[config.mk]
export PLATFORM = ihp-sg13g2
export DESIGN_NAME = apb_master_bridge
export DESIGN_NICKNAME = d
export VERILOG_FILES = /design/src/rtl/apb_pkg.sv /design/src/rtl/apb_addr_decoder.sv /design/src/rtl/apb_master_bridge.sv
export SDC_FILE = /design/constraint.sdc
export NUM_CORES = 1
export LEC_CHECK = 0
export ABC_AREA = 1
export BUFFER_PORTS_ARGS = -buffer_cell sg13g2_buf_4
export CAP_MARGIN = 10
export CELL_PAD_IN_SITES_DETAIL_PLACEMENT = 2
export CELL_PAD_IN_SITES_GLOBAL_PLACEMENT = 2
export CORE_MARGIN = 25
export CORE_UTILIZATION = 30
export CTS_CLUSTER_SIZE = 7
export DETAILED_ROUTE_END_ITERATION = 6
export GPL_TIMING_DRIVEN = 0
export PLACE_DENSITY_LB_ADDON = 0.05
export SYNTH_ARGS = -nofsm -noshare
export SYNTH_HDL_FRONTEND = slang
export SYNTH_SLANG_ARGS = --single-unit
export TNS_END_PERCENT = 100
[constraint.sdc]
create_clock -name PCLK -period 3.6 [get_ports PCLK]
set_clock_uncertainty 0.05 [all_clocks]
set_input_delay 0.54 -clock PCLK [delete_from_list [all_inputs] [get_ports PCLK]]
set_output_delay 0.54 -clock PCLK [all_outputs]
set_load 0.02 [all_outputs]
[src/rtl/apb_pkg.sv]
// apb_pkg: types and constants shared by the APB bridge and APB slave peripherals.
package apb_pkg;
    typedef enum logic [1:0] {IDLE, SETUP, ACCESS} apb_state_e;
    localparam int APB_DW = 32;
    function automatic int idx_w(input int n);
        return n > 1 ? $clog2(n) : 1;
    endfunction
endpackage

[src/rtl/apb_addr_decoder.sv]
// apb_addr_decoder: maps a byte address onto one slave slot of the peripheral window.
//  addr_i  byte address
//  hit_o   address lies inside [BASE_ADDR, BASE_ADDR + NUM_SLV<<SLV_BITS)
//  idx_o   slot index of the address
//  sel_o   one-hot slave select, all zero on a miss
module apb_addr_decoder
    import apb_pkg::*;
#(
    parameter logic [31:0] BASE_ADDR = 32'h1000_0000,
    parameter int          SLV_BITS  = 12,
    parameter int          NUM_SLV   = 4,
    parameter int          IW        = idx_w(NUM_SLV)
) (
    input  logic [31:0]        addr_i,
    output logic               hit_o,
    output logic [IW-1:0]      idx_o,
    output logic [NUM_SLV-1:0] sel_o
);
    localparam logic [32:0] SPAN = 33'(NUM_SLV) << SLV_BITS;
    logic [31:0] off;
    always_comb begin
        off   = addr_i - BASE_ADDR;
        // addresses below the base wrap to large offsets, but are excluded explicitly anyway
        hit_o = (addr_i >= BASE_ADDR) && ({1'b0, off} < SPAN);
        idx_o = off[SLV_BITS +: IW];
        sel_o = hit_o ? NUM_SLV'(1) << idx_o : '0;
    end
endmodule

[src/rtl/apb_master_bridge.sv]
// apb_master_bridge: turns valid/ready requests into APB SETUP/ACCESS transfers.
//  PCLK/PRESET                          clock, async active-high reset
//  req_valid/req_ready/req_write/req_addr/req_wdata   request side
//  resp_valid/resp_err/resp_rdata       one-cycle response strobe
//  PADDR/PWRITE/PENABLE/PWDATA/PSEL     APB outputs (all registered)
//  PRDATA/PREADY                        per-slave APB inputs, slave i at slice i
module apb_master_bridge
    import apb_pkg::*;
#(
    parameter int          NUM_SLV   = 4,
    parameter logic [31:0] BASE_ADDR = 32'h1000_0000,
    parameter int          SLV_BITS  = 12,
    parameter int          TIMEOUT   = 16
) (
    input  logic                      PCLK,
    input  logic                      PRESET,
    input  logic                      req_valid,
    output logic                      req_ready,
    input  logic                      req_write,
    input  logic [31:0]               req_addr,
    input  logic [31:0]               req_wdata,
    output logic                      resp_valid,
    output logic                      resp_err,
    output logic [31:0]               resp_rdata,
    output logic [SLV_BITS-1:0]       PADDR,
    output logic                      PWRITE,
    output logic                      PENABLE,
    output logic [31:0]               PWDATA,
    output logic [NUM_SLV-1:0]        PSEL,
    input  logic [NUM_SLV*APB_DW-1:0] PRDATA,
    input  logic [NUM_SLV-1:0]        PREADY
);
    localparam int IW = idx_w(NUM_SLV);
    localparam int CW = $clog2(TIMEOUT) + 1;

    apb_state_e         state_q;
    logic [CW-1:0]      cnt_q;
    logic [IW-1:0]      idx_q;
    logic               hit;
    logic [IW-1:0]      idx;
    logic [NUM_SLV-1:0] sel;
    logic               rdy;
    logic [APB_DW-1:0]  rdat;

    apb_addr_decoder #(
        .BASE_ADDR(BASE_ADDR),
        .SLV_BITS (SLV_BITS),
        .NUM_SLV  (NUM_SLV),
        .IW       (IW)
    ) u_dec (
        .addr_i(req_addr),
        .hit_o (hit),
        .idx_o (idx),
        .sel_o (sel)
    );

    assign req_ready = state_q == IDLE;
    // only the addressed slave is observed
    assign rdy       = PREADY[idx_q];
    assign rdat      = PRDATA[{idx_q, 5'd0} +: APB_DW];

    always_ff @(posedge PCLK or posedge PRESET) begin
        if (PRESET) begin
            state_q    <= IDLE;
            cnt_q      <= '0;
            idx_q      <= '0;
            PSEL       <= '0;
            PENABLE    <= 1'b0;
            PWRITE     <= 1'b0;
            PADDR      <= '0;
            PWDATA     <= '0;
            resp_valid <= 1'b0;
            resp_err   <= 1'b0;
            resp_rdata <= '0;
        end else begin
            resp_valid <= 1'b0;
            resp_err   <= 1'b0;
            resp_rdata <= '0;
            case (state_q)
                IDLE: if (req_valid) begin
                    if (hit) begin
                        state_q <= SETUP;
                        PSEL    <= sel;
                        // low bits of (addr - base) only depend on the low bits of each operand
                        PADDR   <= req_addr[SLV_BITS-1:0] - BASE_ADDR[SLV_BITS-1:0];
                        PWRITE  <= req_write;
                        PWDATA  <= req_wdata;
                        idx_q   <= idx;
                        cnt_q   <= '0;
                    end else begin
                        resp_valid <= 1'b1;
                        resp_err   <= 1'b1;
                    end
                end
                SETUP: begin
                    state_q <= ACCESS;
                    PENABLE <= 1'b1;
                end
                ACCESS: if (rdy) begin
                    state_q    <= IDLE;
                    PSEL       <= '0;
                    PENABLE    <= 1'b0;
                    resp_valid <= 1'b1;
                    resp_rdata <= PWRITE ? '0 : rdat;
                end else if (cnt_q == CW'(TIMEOUT - 1)) begin
                    state_q    <= IDLE;
                    PSEL       <= '0;
                    PENABLE    <= 1'b0;
                    resp_valid <= 1'b1;
                    resp_err   <= 1'b1;
                end else begin
                    cnt_q <= cnt_q + CW'(1);
                end
                default: state_q <= IDLE;
            endcase
        end
    end
endmodule

==> results of run 1 <==
==> layout by cell type, fill, tap and decap left out, types with 25 or more instances in the layout <==
master / instances
buf_4: 285
dfrbpq_1: 93
a21oi_1: 68
nand2b_1: 68
buf_1: 67
inv_1: 47
nand3_1: 44
mux2_1: 44
o21ai_1: 40
nand2_1: 25
==> registers in the layout (all words and copies together), names as in the netlist <==
register    count
PWDATA         32
PSEL            4
PENABLE         1
PWRITE          1
resp_valid      1
PADDR          12
resp_err        1
cnt_q           5
idx_q           2
state_q         2
resp_rdata     32
==> cells in the mapped netlist, types with 3 or more instances <==
library cell / number
buf_2: 3
nand2b_1: 68
nor3_1: 3
buf_1: 21
a21oi_1: 68
nand3_1: 44
inv_1: 44
mux2_1: 44
nand2_1: 25
nor2b_2: 3
nand2_2: 5
o21ai_1: 40
buf_8: 7
dfrbpq_1: 93
nor2_1: 15
==> routing by layer <==
layer | up-vias | track usage | wire length [um]
Metal1 | 2413 | - | -
Metal3 | 42 | 0.154 | 15500
Metal4 | 0 | 0 | 352
Metal5 | - | 0 | 0
Metal2 | 2256 | 0.218 | 16600
==> cell families (layout without fill, tap and decap cells) <==
| logic type | after synthesis | in the layout |
|---|---|---|
| simple gates | 169 | 169 |
| compound gates | 108 | 108 |
| mux | 44 | 44 |
| flops | 93 | 93 |
| buf+inv | 79 | 429 |
==> worst max-delay path, stage by stage <==
cell,delay [ns]
buf_4,0.06
inv_1,0.03
nor2_1,0.06
nand2_1,0.06
nor2b_1,0.08
nand3_1,0.18
nor2b_2,0.10
buf_8,0.12
buf_8,0.08
buf_1,0.22
mux2_1,0.22
==> area by class of cell <==
class                      count  area [um^2]
timing repair buffer         330         4460
multi-input combinational    321         3270
clock buffer                  17          749
fill                        1743        14100
clock inverter                 3         16.3
sequential                    93         4560
buffer                        32          359
inverter                      47          265
==> path summary, 6_finish.rpt <==
kind | end | slack (ns) | depth (start not counted)
hold / removal | cnt_q[4] | 0.24 | 2
setup / recovery | PWDATA[13] | 1.99 | 11
setup reg to reg | resp_rdata[27] | 2.05 | 9
hold reg to reg | cnt_q[4] | 0.24 | 2
max in group asynchronous | idx_q[1] | 2.03 | 6
min in group asynchronous | PWDATA[17] | 0.61 | 3
==> where the power goes <==
part | internal (mW) | total (mW) | switching, mW
registers | 1.40 | 1.41 | 0.00409
clock network | 0.668 | 1.00 | 0.332
logic | 0.130 | 0.187 | 0.0572
==> stage by stage <==
step	hold slack (ns)	total power, mW	util
6_report	0.237	2.59	0.492
3_5_place_dp	0.229	1.61	0.465
2_1_floorplan	0.204	1.47	-
5_1_grt	0.257	2.66	0.492
3_3_place_gp	0.213	1.60	0.453
4_1_cts	0.241	2.61	0.492
==> flow_summary.ini, run 1 <==
[status]
status = complete, but fails checks
violations = max-fanout violations

[placed_design]
dp_cells = 823
place_congestion = 0.615
dp_slack_ns = 1.66
dpl.hpwl_um = 28000
numPortBuffers = 284
post_dp_cell_area_um2 = 12900

[detailed_routing]
ant_nets = 0
drc_errors = 0
first_pass_iters = 4
first_iter_violations = 162
viasPerCell = 5.59
wire_per_inst_um = 38.5
vias = 4711
wl_um = 32500

[floorplanning]
die_h_um = 218
core_um2 = 27800
tap_cells = 0
rows = 44
die_w_um = 218
dieArea_um2 = 47400
initial_core_util = 0.304
pin_count = 285

[yosys]
synth_top_area_share = 0.539
yosysTopAreaCell = dfrbpq_1
synth.avg_cell_area_um2 = 17.1
synth_xor_area_frac = 0
yosys-top-cells-area = dfrbpq_1, mux2_1, a21oi_1, nand2b_1, nand3_1
ys_seq_area_frac = 0.539
synth_area_um2 = 8450
synth_compound_area_frac = 0.116
synth_comb_area_leader = simple AND/OR/NAND/NOR gates
synth_mux_area_frac = 0.0945
synth-warning-count = 1
ys_ff_latch = 93
ys_types = 23
synthCells = 493
synth_nets = 693
yosys.area_share.simple = 0.177
synth_ff_type = dfrbpq_1

[sta]
setup_tns_ns = 0
finalSetupViolCount = 0
worst_slew_pin_slew_ns = 0.274
rsz0062_at_grt = false
relSlewSlack = 0.891
period_share = 0.448
final_hold_viol_count = 0
worst_slack_ns = 1.99
max_freq_mhz = 619
drv_slew = 0
drv_fanout = 1
fin_crit_ns = 1.61

[clock_network]
post_cts_resize_count = 0
htreeDepth = 4
cts_root_buf = buf_8
cts_buffer_depth = 2
numCtsBuffers = 17
cts.sinks = 93
postCtsSetupBuffers = 0
cts.clk_slew.worst_paths_ns = 0.03
insertion_delay_ns = 0.30
ctsHoldBuffers = 0
cts_tree = done

[cells_and_area]
drive_above_1_share = 0.386
num_antenna_cells = 0
finalInstanceArea_um2 = 13700
final_cells = 843
area_growth_pct = 61.8
final_nets = 1042

[global_route]
grt_overflow = 0
grt_max_degree = 17
grt_usage = 0.0916
grt_pass1_wl_um = 46300
grt_pass1_vias = 5346
antenna_found_initial = 0

[critical_path]
start_kind = primary input
path_max_fanout = 8
cp-startpoint = req_addr[28]
crit_type = primary input to register
end_kind = register
r2r-start = idx_q[0]
critical_path_required_ns = 3.73
cp.arrival_ns = 1.75

[pwr]
power_leakage_nw = 990
max-vdd-ir-drop_mv = 3.84
power_density_nw_per_um2 = 190

[run]
max_cap_violations = 0

[hold_path]
hp-start = cnt_q[4]
hp-class = register to register
No activity file was read; power rests on OpenSTA's default activity.
==> run 2: changes to the inputs <==
--- a/config.mk
+++ b/config.mk
@@ -11,7 +11,7 @@
 export CELL_PAD_IN_SITES_DETAIL_PLACEMENT = 2
 export CELL_PAD_IN_SITES_GLOBAL_PLACEMENT = 2
 export CORE_MARGIN = 25
-export CORE_UTILIZATION = 30
+export CORE_UTILIZATION = 28
 export CTS_CLUSTER_SIZE = 7
 export DETAILED_ROUTE_END_ITERATION = 6
 export GPL_TIMING_DRIVEN = 0
==> constraint.sdc (replaced) <==
create_clock -name PCLK -period 1.5 [get_ports PCLK]
set_clock_uncertainty 0.05 [all_clocks]
set_input_delay 0.225 -clock PCLK [delete_from_list [all_inputs] [get_ports PCLK]]
set_output_delay 0.225 -clock PCLK [all_outputs]
set_load 0.02 [all_outputs]
==> flow_summary.ini, run 2 (synthesized netlist as in run 1, its figures left out) <==
[status]
status = complete, but fails checks
violations = max-fanout violations

[sta]
rsz0062_at_grt = false
period_share = 0.935
drv_slew = 0
relSlewSlack = 0.891
worst_slew_pin_slew_ns = 0.274
setup_tns_ns = 0
max_freq_mhz = 713
worst_slack_ns = 0.0969
drv_fanout = 1
final_hold_viol_count = 0
finalSetupViolCount = 0
fin_crit_ns = 1.40

[critical_path]
rrSetupSlack_ns = 0.1
cpMaxStageDelayCell = buf_1
r2r_cells = 6
cp.arrival_ns = 1.54
cp_cell_sequence = nor3_1 -> nor2b_2 -> buf_8 -> buf_8 -> buf_1 -> mux2_1
path_max_fanout = 8
r2r-start = state_q[0]
crit_type = register to register
end_kind = register
reg2reg_to = PWDATA[29]
cp_common_cell = buf_8
critical_path_required_ns = 1.63
start_kind = register
cpPeakStageDelay_ns = 0.22

[floorplanning]
pin_count = 285
initial_core_util = 0.287
rows = 45
die_h_um = 224
die_w_um = 224
tap_cells = 0
core_um2 = 29400
dieArea_um2 = 50000

[detailed_routing]
first_pass_iters = 4
drc_errors = 0
vias = 4699
first_iter_violations = 218
wire_per_inst_um = 39.3
ant_nets = 0
wl_um = 33200
viasPerCell = 5.56

[cells_and_area]
reg_top3 = PWDATA: 32 flops, resp_rdata: 32 flops, PADDR: 12 flops
final_util = 0.467
drive_above_1_share = 0.398
final_nets = 1044
final_cell_mix = buf_4, dfrbpq_1, a21oi_1, nand2b_1, buf_1
mostFrequentLayoutCell = buf_4
num_antenna_cells = 0
final_cells = 845
area_growth_pct = 62.4

[clock_network]
cts.sinks = 93
numCtsBuffers = 17
htreeDepth = 4
insertion_delay_ns = 0.30
cts_tree = done
cts.clk_slew.worst_paths_ns = 0.03
cts_root_buf = buf_8
cts_buffer_depth = 2

[global_route]
antenna_found_initial = 0
grt_pass1_vias = 5415
grt_max_degree = 17
grt_usage = 0.0876
grt_pass1_wl_um = 47100
grt_overflow = 0

[pwr]
power_density_nw_per_um2 = 453
p_total_mw = 6.22
max-vdd-ir-drop_mv = 18.3
power_leakage_nw = 1090

[hold_path]
hold_depth = 3
hold_path_end = PWRITE
hp-class = primary input to register
hp-start = req_write

[placed_design]
place_congestion = 0.604
numPortBuffers = 284
dp_cells = 824
dpl.hpwl_um = 28100
dp_slack_ns = -0.113

[run]
max_cap_violations = 0
[run 2: cell count changes in the layout (fill, tap and decap cells not counted), sizes merged]
cell | previous run | this run
buf | 379 | 381
[run 2: repair_timing]
item / in CTS / in global routing
setup buffers: 0 / 1
gates resized for setup: 4 / 9
pin swaps: 0 / 1
endpoints found under the setup margin: 24 / 31
hold buffers: 0 / 0
endpoints found under the hold margin: 0 / 0
[run 2: worst max path at each step]
stage	from	end	slack [ns]
global route	state_q[1]	cnt_q[4]	0.008
finish	state_q[0]	PWDATA[29]	0.1
CTS	idx_q[0]	resp_rdata[14]	0.008
global placement	PRESET	resp_rdata[17]	-0.28
floorplan	PRESET	PADDR[0]	0.21
detailed placement	req_addr[28]	PADDR[0]	-0.11
[run 2: worst max-delay path: cells and delay by family (launching register included)]
kind	cells	cell delay, ns
buffers and inverters	3	0.42
multiplexers	1	0.22
flip-flops	1	0.21
AND/OR/NAND/NOR	2	0.38
[run 2: per-stage QoR]
stage / cell area (um^2) / hold slack, ns
5_1_grt: 13700 / 0.0173
3_5_place_dp: 12900 / 0.230
6_report: 13700 / 0.0430
4_1_cts: 13700 / 0.0230
2_1_floorplan: 8450 / 0.204
3_3_place_gp: 12600 / 0.222
[run 2: layout make-up]
class / count / area, um^2
Clock buffer: 17 / 749
Fill cell: 1854 / 15700
Timing Repair Buffer: 332 / 4500
Buffer: 32 / 367
Sequential cell: 93 / 4560
Multi-Input combinational cell: 321 / 3270
Inverter: 47 / 267
Clock inverter: 3 / 16.3
[run 2: power by group]
group          internal (mW)  switching (mW)  total, mW
Sequential              3.37         0.00994       3.38
Combinational          0.312           0.136      0.449
Clock                   1.60           0.791       2.39
[run 2: per-layer routing]
layer	vias to the layer above	wire length, um	share of wire	track usage
Metal1	2423	-	-	-
Metal2	2244	17900	0.54	0.213
Metal3	32	15100	0.46	0.144
Metal4	0	218	0.0066	0.000947
Metal5	-	0	0	0
